--- src/rtl/signed_div_32bit_seq_pkg.sv ---
// Shared definitions for the sequential 32-bit RV32M divider.
// Holds the datapath width, the op encoding (RV32M funct3[1:0]),
// the controller state encoding and the fixed operation latency.
package signed_div_32bit_seq_pkg;

    localparam int unsigned XLEN        = 32;
    localparam int unsigned DIV_LATENCY = 33;

    typedef enum logic [1:0] {
        OP_DIV  = 2'b00,
        OP_DIVU = 2'b01,
        OP_REM  = 2'b10,
        OP_REMU = 2'b11
    } op_e;

    typedef enum logic [1:0] {
        S_IDLE = 2'b00,
        S_RUN  = 2'b01,
        S_FIX  = 2'b10
    } state_e;

    // Signed ops have op[0] == 0; remainder ops have op[1] == 1.
    function automatic logic op_is_signed(input logic [1:0] o);
        return ~o[0];
    endfunction

    function automatic logic op_is_rem(input logic [1:0] o);
        return o[1];
    endfunction

endpackage

--- src/rtl/signed_div_32bit_seq_cond_neg.sv ---
// Conditional two's-complement negation: dout = ctl ? -din : din.
// Ports:
//   ctl  - negate when high
//   din  - 32-bit input value
//   dout - 32-bit output value
module cond_neg_32bit
    import signed_div_32bit_seq_pkg::*;
(
    input  logic            ctl,
    input  logic [XLEN-1:0] din,
    output logic [XLEN-1:0] dout
);

    always_comb begin
        dout = ctl ? (~din + {{(XLEN-1){1'b0}}, 1'b1}) : din;
    end

endmodule

--- src/rtl/signed_div_32bit_seq.sv ---
// Sequential restoring divider for RV32M DIV/DIVU/REM/REMU.
// One shift-subtract step per cycle, fixed 33-cycle latency from the
// accepting edge to the done pulse for every operand value.
// Ports:
//   clk    - rising-edge clock
//   rst_n  - asynchronous active-low reset
//   start  - operation request, sampled only in IDLE
//   abort  - synchronous kill of an in-flight operation
//   op     - 00 DIV, 01 DIVU, 10 REM, 11 REMU
//   a, b   - dividend / divisor, sampled with start
//   busy   - high while an operation is in flight
//   done   - one-cycle pulse, result valid while high
//   result - quotient or remainder, held until the next done
module signed_div_32bit_seq
    import signed_div_32bit_seq_pkg::*;
(
    input  logic            clk,
    input  logic            rst_n,
    input  logic            start,
    input  logic            abort,
    input  logic [1:0]      op,
    input  logic [XLEN-1:0] a,
    input  logic [XLEN-1:0] b,
    output logic            busy,
    output logic            done,
    output logic [XLEN-1:0] result
);

    state_e          state;
    op_e             op_q;
    logic [XLEN-1:0] divisor;
    logic [XLEN-1:0] quo;      // dividend shifts out MSB-first, quotient bits shift in
    logic [XLEN:0]   rem;      // 33-bit partial remainder
    logic [5:0]      cnt;
    logic            sign_a;
    logic            sign_b;
    logic            div_zero;

    logic            neg_a_ctl;
    logic            neg_b_ctl;
    logic [XLEN-1:0] abs_a;
    logic [XLEN-1:0] abs_b;

    logic [XLEN:0]   rem_shift;
    logic [XLEN+1:0] diff;
    logic            fits;

    logic            fix_ctl;
    logic [XLEN-1:0] res_sel;
    logic [XLEN-1:0] res_fixed;

    // Operand magnitudes; unsigned ops pass the raw value through.
    always_comb begin
        neg_a_ctl = op_is_signed(op) & a[XLEN-1];
        neg_b_ctl = op_is_signed(op) & b[XLEN-1];
    end

    cond_neg_32bit u_neg_a (.ctl(neg_a_ctl), .din(a), .dout(abs_a));
    cond_neg_32bit u_neg_b (.ctl(neg_b_ctl), .din(b), .dout(abs_b));

    // Restoring step: the 34-bit difference's top bit is the borrow.
    always_comb begin
        rem_shift = {rem[XLEN-1:0], quo[XLEN-1]};
        diff      = {rem, quo[XLEN-1]} - {2'b00, divisor};
        fits      = ~diff[XLEN+1];
    end

    // A zero divisor yields quotient all-ones and remainder |a| from the
    // plain datapath; only the quotient sign fix-up must be suppressed so
    // DIV by zero stays 0xFFFFFFFF while REM by zero restores a's sign.
    always_comb begin
        if (op_is_rem(op_q)) begin
            res_sel = rem[XLEN-1:0];
            fix_ctl = op_is_signed(op_q) & sign_a;
        end else begin
            res_sel = quo;
            fix_ctl = op_is_signed(op_q) & (sign_a ^ sign_b) & ~div_zero;
        end
    end

    cond_neg_32bit u_neg_res (.ctl(fix_ctl), .din(res_sel), .dout(res_fixed));

    always_ff @(posedge clk or negedge rst_n) begin
        if (!rst_n) begin
            state    <= S_IDLE;
            op_q     <= OP_DIV;
            divisor  <= '0;
            quo      <= '0;
            rem      <= '0;
            cnt      <= '0;
            sign_a   <= 1'b0;
            sign_b   <= 1'b0;
            div_zero <= 1'b0;
            busy     <= 1'b0;
            done     <= 1'b0;
            result   <= '0;
        end else begin
            done <= 1'b0;
            case (state)
                S_IDLE: begin
                    if (start) begin
                        op_q     <= op_e'(op);
                        quo      <= abs_a;
                        divisor  <= abs_b;
                        sign_a   <= neg_a_ctl;
                        sign_b   <= neg_b_ctl;
                        div_zero <= (b == '0);
                        rem      <= '0;
                        cnt      <= '0;
                        busy     <= 1'b1;
                        state    <= S_RUN;
                    end
                end
                S_RUN: begin
                    if (abort) begin
                        busy  <= 1'b0;
                        state <= S_IDLE;
                    end else begin
                        rem   <= fits ? diff[XLEN:0] : rem_shift;
                        quo   <= {quo[XLEN-2:0], fits};
                        cnt   <= cnt + 6'd1;
                        if (cnt == 6'(XLEN - 1)) begin
                            state <= S_FIX;
                        end
                    end
                end
                S_FIX: begin
                    if (!abort) begin
                        result <= res_fixed;
                        done   <= 1'b1;
                    end
                    busy  <= 1'b0;
                    state <= S_IDLE;
                end
                default: begin
                    busy  <= 1'b0;
                    state <= S_IDLE;
                end
            endcase
        end
    end

endmodule

--- config.mk ---
export PLATFORM = asap7
export DESIGN_NAME = signed_div_32bit_seq
export DESIGN_NICKNAME = d
export VERILOG_FILES = /design/src/rtl/signed_div_32bit_seq_pkg.sv /design/src/rtl/signed_div_32bit_seq_cond_neg.sv /design/src/rtl/signed_div_32bit_seq.sv
export SDC_FILE = /design/constraint.sdc
export NUM_CORES = 1
export LEC_CHECK = 0
export BUFFER_PORTS_ARGS = -buffer_cell BUFx4_ASAP7_75t_R
export CAP_MARGIN = 15
export CORE_AREA = 1 1 20.7 20.9
export CORNER = TC
export CTS_CLUSTER_SIZE = 12
export DETAILED_ROUTE_END_ITERATION = 10
export DIE_AREA = 0 0 21.7 21.9
export PLACE_DENSITY_LB_ADDON = 0.3
export SKIP_CTS_REPAIR_TIMING = 1
export SYNTH_ARGS = -nofsm -noshare
export SYNTH_HDL_FRONTEND = slang
export SYNTH_SLANG_ARGS = --single-unit
--- constraint.sdc ---
# times in ps, capacitances in fF
create_clock -name clk -period 692 [get_ports clk]
set_input_delay 173 -clock clk [delete_from_list [all_inputs] [get_ports clk]]
set_output_delay 173 -clock clk [all_outputs]
set_load 5 [all_outputs]
==> summary.txt, run 1 <==
Status: complete, no violations
HPWL Detailed: 2920 um
Xor/xnor share of the synthesized area: 13.4%
Die width: 21.7 um
Pint: 0.000615 W
FMAX: 1740 MHz
Max VDD drop: 0.00241 V
CP max-delay cell: OR5x1
Post-DR vias/cell: 7.64
Initial core utilization: 44.3%
Clock network fraction of design power: 24.2%
M2 wire length: 1530 um
First-pass GRT wire length: 5940 um
FF-to-FF Start: op_q[1]
Num CTS Buffers: 17
Fraction of the mapped netlist area in simple logic gates: 21.2%
Post-Synthesis Cells: 1,304
# setup viols final: 0
Sink Count: 144
Switch Pwr: 0.000385 W
RSZ-0062 raised after global routing: false
WL final: 3830 um
Clock Latency Late Sink: 87 ps
Leading area contributor after synthesis: DFFASRHQNx1
Post-synthesis sequential area ratio: 31.8%
Flop2flop setup slack: 154 ps
Max-Cap Viols: 0
Most repeated library cell on the critical path: OR4x1
Reg2reg path depth: 11
Fraction of registers with async set or reset after synthesis: 100%
M4 WL: 321 um
Layout Skew: 6.89 ps
Worst Tran Pin Value: 262 ps
Fin nets: 1,590
Final TNS setup: 0 ps
Dpl ws: 32.4 ps
#FFs+latches synth: 144
Row Count: 73
Vert. Die Dim: 21.9 um
Overflow after GRT: 0
Hold Vio Cnt, Final: 0
Maximum number of pins on one net before global-route repair: 75
Detailed-route wire length per cell: 2.28 um
GRT Total Usage: 9.63%
Syn avg cell area: 0.132 um2
Most frequent cell after synthesis: AO21x1
Share of cells above drive strength 1: 38.8%
Area growth, synth to finish: 13.9%
Worst Setup Start Kind: input pin
Top cells by count, synth: AO21x1, DFFASRHQNx1, INVx1
Share of the synthesized area in the top cell type: 31.8%
Post-synthesis adder-cell area fraction: 1.11%
CTS tree: built
Worst Path Buf+Inv: 1
Number of global-route vias before repair: 11,400
H-tree Lvls: 4
Req. time, crit path: 753 ps
PD cells: 5110 nW/um2
WL M3: 1920 um
Min cycle time layout: 575 ps
Fraction of power consumed by sequential logic: 30.8%
WS Path Type: input pin to flip-flop
Worst hold endpoint: cnt[3]
Critical path endpoint category: flip-flop
Max Slew Vio Count: 0
Post-DRT Antenna Nets: 0
Logic pwr share: 44.9%
Post-synthesis compound-gate area fraction: 26.4%
Cell variety after synth: 39
Clock slew at reported path FFs: 20 ps
Combinational family with the most area after synthesis: compound AO/OA/AOI/OAI gates
Min-Delay Path Class: flip-flop to flip-flop
Core area: 387 um2
Mapped Area: 172 um2
Critical-path cell list: BUFx4, OR4x1, OR4x1, OR3x1, OR5x1, OR5x1, OR4x1, OA21x2, XOR2x2, OA211x2, AO21x1
Final GP Congestion: 0.595
Drt pass-1 iters: 4
Worst path top cell family by delay: simple AND/OR/NAND/NOR gates
Ys flop type: DFFASRHQNx1
Detailed router's first-iteration violation count: 353
Crit path DAT: 636 ps
Via count: 12,800
Num ports: 104
Slew HR: 18.2%
Antenna diodes: 0
Hold Crit Depth: 1
Hold wc startpoint: cnt[3]
Max Fanout on Critical Path: 6
CTS Buffer Depth: 2
Die area: 475 um2
Syn. warnings: 1
Slowest stage delay, CP: 68 ps
Switching Share: 38.5%
Largest cells by area after synthesis: DFFASRHQNx1, XNOR2x2, AO21x1
I/O Buffers: 103
CTS Root Cell: BUFx4
Fin worst setup slack: 117 ps
Worst reg2reg endpoint: result[30]
Leakage: 147 nW
Crit share post-route: 83.2%
DRC Markers: 0
## cell usage in the layout (no fill, tap or decap), types with 6 or more instances in the layout
cell,Yosys,routed
AO21x1,145,145
BUFx10,0,17
XNOR2x2,96,96
NAND3x1,12,12
AO31x2,6,6
XOR2x2,47,47
AND3x1,46,46
AO221x1,10,10
AO22x1,27,27
NOR2x1,14,14
OR5x1,7,7
AND4x1,18,18
TIEHIx1,1,144
MAJx2,13,13
OR3x1,40,40
OR4x1,13,13
AO32x1,27,27
DFFASRHQNx1,144,144
OAI21x1,19,19
AND2x2,114,114
OR2x2,29,29
NAND2x1,98,98
BUFx4,0,104
AOI21x1,18,18
OA21x2,92,92
BUFx3,0,10
AOI211x1,11,11
INVx1,133,133
OA211x2,41,41
## kinds of logic (layout without fill, tap and decap cells)
kind of cell	count (synthesis)	count (layout)
compound gates	411	411
xor+xnor	143	143
fa+ha+maj	14	14
buf+inv	195	280
flops	144	144
other cells	1	144
simple gates	396	396
## metal layers
layer | up-vias | GRT usage [%] | part of all wire [%]
M1 | 4807 | - | -
M2 | 7209 | 23.4 | 40
M3 | 730 | 19.8 | 50
M4 | 74 | 2.01 | 8.4
M5 | 0 | 1.63 | 1.6
M6 | 0 | 0 | 0
M7 | - | 0 | 0
## worst max-delay path by stage
stage	start	cells past startpoint	slack, ps	to
final	a[0]	11	117	quo[30]
after global routing	a[0]	11	112	quo[30]
after CTS	a[2]	11	120	quo[30]
after detailed placement	a[2]	11	32	quo[30]
after global placement	a[2]	11	38	quo[30]
after floorplan	a[3]	10	87	quo[30]
## metrics by stage
step                power, W  hold slack [ps]  instances  utilization, %  instance area (um2)
finish              0.000999             57.1       1678            50.5                  195
global route         0.00103             58.7       1678            50.5                  195
CTS                  0.00100             57.7       1678            50.5                  195
detailed placement  0.000759             58.1       1646            48.9                  189
global placement    0.000755             57.5       1646            48.9                  189
floorplan           0.000688             53.1       1447               -                  178
## area by class of cell
type                       instances  area, um2
multi-input combinational        964        107
tie                              144       6.30
clock buffer                      19       3.75
sequential                       144       54.6
timing repair buffer             115       11.7
tap                              146       4.26
fill                            2073        192
clock inverter                    13       2.46
inverter                         133       5.82
## power by group through the flow
stage | Clock [W] | Sequential (W) | Combinational (W)
6_report | 0.000242 | 0.000308 | 0.000449
5_1_grt | 0.000252 | 0.000311 | 0.000469
4_1_cts | 0.000244 | 0.000307 | 0.000448
3_5_place_dp | 0 | 0.000312 | 0.000447
3_3_place_gp | 0 | 0.000311 | 0.000444
2_1_floorplan | 0 | 0.000297 | 0.000391
## flip-flops by register name, summed over array words and instances, names as in the netlist, 2 cells and up
register  flops
cnt           6
divisor      32
op_q          2
quo          32
rem          33
result       32
state         2
Note: power is estimated with default switching activity, not from simulation.
==> run 2: changes to the inputs <==
- ABC_AREA: default -> 1
- CORE_AREA: 1 1 20.7 20.9 -> 1 1 21.5 21.7
- DIE_AREA: 0 0 21.7 21.9 -> 0 0 22.5 22.7
- clock period: 692 -> 527 ps (I/O delays scaled with it)
==> run 2 against run 1 <==
Effect of this change: clock skew down 0.66 ps; register-to-register slack worse by 82 ps; clock-buffer cell count is 1 higher; utilization shrank 0.65 points; synthesized cell count is 16% higher; clock power grew 24%; cell count grew 14%.
==> summary.txt, run 2 <==
Status: complete, no violations
Worst Setup EP: rem[15]
Worst Setup Start Kind: flip-flop
Combinational family with the most area after synthesis: compound AO/OA/AOI/OAI gates
Crit path DAT: 523 ps
Final GP Congestion: 0.609
Die width: 22.5 um
Storage element area: 54.6 um2
Final TNS setup: 0 ps
Cell variety after synth: 40
Sink Count: 144
Max Slew Vio Count: 0
Post-Synthesis Cells: 1,518
Worst path top cell family by delay: compound AO/OA/AOI/OAI gates
Maximum number of pins on one net before global-route repair: 80
H-tree Lvls: 4
Slowest stage delay, CP: 69 ps
Fraction of the mapped netlist area in simple logic gates: 25.6%
WHS: 51.7 ps
Die area: 511 um2
Share of cells above drive strength 1: 25.2%
Initial core utilization: 44.3%
PD cells: 6500 nW/um2
Max-Cap Viols: 0
Critical path endpoint category: flip-flop
Crit. Startpoint: quo[31]
Post-DRT Antenna Nets: 0
Number of fill cells: 2,231
Area growth, synth to finish: 12.5%
CTS Root Cell: BUFx4
Worst Tran Pin Value: 248 ps
Overflow after GRT: 0
FF-to-FF Start: quo[31]
M4 WL: 301 um
# setup viols final: 0
Reg with most FFs: rem
Share of the synthesized area in the top cell type: 29.4%
Area of the multi-input gates: 116 um2
Detailed-route wire length per cell: 2.07 um
Xor/xnor share of the synthesized area: 10.8%
Hold Vio Cnt, Final: 0
RSZ-0062 raised after global routing: false
Worst reg2reg endpoint: rem[15]
Number of global-route vias before repair: 12,400
CP max-delay cell: DFFASRHQNx1
HPWL Detailed: 3180 um
Leakage: 162 nW
Post-synthesis sequential area ratio: 29.4%
Top cells by count, synth: INVx1, AO21x1, NOR2x1
Mapped Area: 186 um2
Syn avg cell area: 0.122 um2
Detailed router's first-iteration violation count: 251
Commonest non-fill, non-tap cell in the layout: INVx1
CTS tree: built
CP Depth: 12
Crit share post-route: 86.4%
Drt pass-1 iters: 3
Clock Latency Late Sink: 89 ps
WL M3: 2000 um
Syn. warnings: 1
Flop2flop setup slack: 72 ps
Min-Delay Path Class: input pin to async pin
WS Path Type: flip-flop to flip-flop
FMAX: 2200 MHz
Ys flop type: DFFASRHQNx1
Fraction of registers with async set or reset after synthesis: 100%
Reg2reg path depth: 12
Vert. Die Dim: 22.7 um
Fin nets: 1,816
WL final: 3950 um
Critical-path cell list: INVx1, NOR2x1, FAx1, AOI21x1, OAI21x1, AOI21x1, OAI21x1, NOR2x1, XOR2x2, BUFx10, NOR2x1, OAI21x1
Slew HR: 22.6%
Via count: 13,300
Row Count: 76
CTS Buffer Depth: 2
#FFs+latches synth: 144
Num ports: 104
M2 wire length: 1540 um
Core area: 420 um2
GRT Total Usage: 9.57%
Largest cells by area after synthesis: DFFASRHQNx1, AO21x1, NOR2x1
First-pass GRT wire length: 6250 um
Min cycle time layout: 455 ps
Num CTS Buffers: 17
Post-synthesis adder-cell area fraction: 0.251%
Max Fanout on Critical Path: 30
DRC Markers: 0
Clock slew at reported path FFs: 15 ps
Leading area contributor after synthesis: DFFASRHQNx1
Antenna diodes: 0
Largest register FFs: 33
Max VDD drop: 0.00235 V
Worst Path Buf+Inv: 2
Post-synthesis compound-gate area fraction: 25.7%
Most frequent cells in the layout: INVx1, AO21x1, NOR2x1, DFFASRHQNx1, TIEHIx1
Layout Skew: 6.22 ps
Most frequent cell after synthesis: INVx1
I/O Buffers: 103
Req. time, crit path: 594 ps
Post-DR vias/cell: 6.97
-- run 2: report_power, final --
| part | switching (W) | total (W) | internal [W] |
|---|---|---|---|
| combinational | 0.000382 | 0.000682 | 0.000300 |
| sequential | 0.0000580 | 0.000377 | 0.000319 |
| clock | 0.000140 | 0.000301 | 0.000161 |
| total | 0.000579 | 0.00136 | 0.000780 |
-- run 2: worst min-delay path by stage --
stage / from / to / cells after the start
after CTS: rst_n / result[14] / 1
after global routing: rst_n / result[14] / 1
final: rst_n / result[14] / 1
after global placement: result[12] / result[12] / 1
after floorplan: result[12] / result[12] / 1
after detailed placement: quo[6] / quo[6] / 1
-- run 2: cell type report --
cell class / instances / area share [%]
clock buffer: 20 / 1.84
clock inverter: 11 / 0.474
inverter: 235 / 5.02
multi-input combinational: 1081 / 55.4
sequential: 144 / 26.1
tap: 152 / 2.12
tie: 144 / 3.01
timing repair buffer: 122 / 6.02
-- run 2: layer usage --
layer / vias up / global-route usage [%]
M5: 4 / 2.47
M7: - / 0
M1: 5160 / -
M6: 2 / 0
M4: 103 / 2.16
M3: 638 / 20.0
M2: 7401 / 22.0
-- run 2: cells by family after synthesis --
logic type	after synthesis
XOR/XNOR	124
adder cells (fa/ha/maj)	3
other	1
buffers and inverters	292
flip-flops	144
AO/OA/AOI/OAI	450
AND/OR/NAND/NOR	504
-- run 2: through the flow --
| stage | setup WS, ps | total power, W | std cells | util (%) | cell area, um2 |
|---|---|---|---|---|---|
| final | 71.7 | 0.00136 | 1909 | 49.8 | 209 |
| after global routing | 52.4 | 0.00141 | 1909 | 49.8 | 209 |
| after CTS | 74.5 | 0.00136 | 1909 | 49.8 | 209 |
| after detailed placement | 54.9 | 0.00106 | 1878 | 48.6 | 204 |
| after global placement | 58.0 | 0.00106 | 1878 | 48.6 | 204 |
| after floorplan | 103 | 0.000973 | 1661 | - | 192 |
-- run 2: worst register-to-register path, stage by stage (launching register included) --
cell and delay (ps):
DFFASRHQNx1 69, INVx1 26, NOR2x1 21, FAx1 38
AOI21x1 30, OAI21x1 32, AOI21x1 28, OAI21x1 28
NOR2x1 22, XOR2x2 46, BUFx10 38, NOR2x1 42
OAI21x1 16
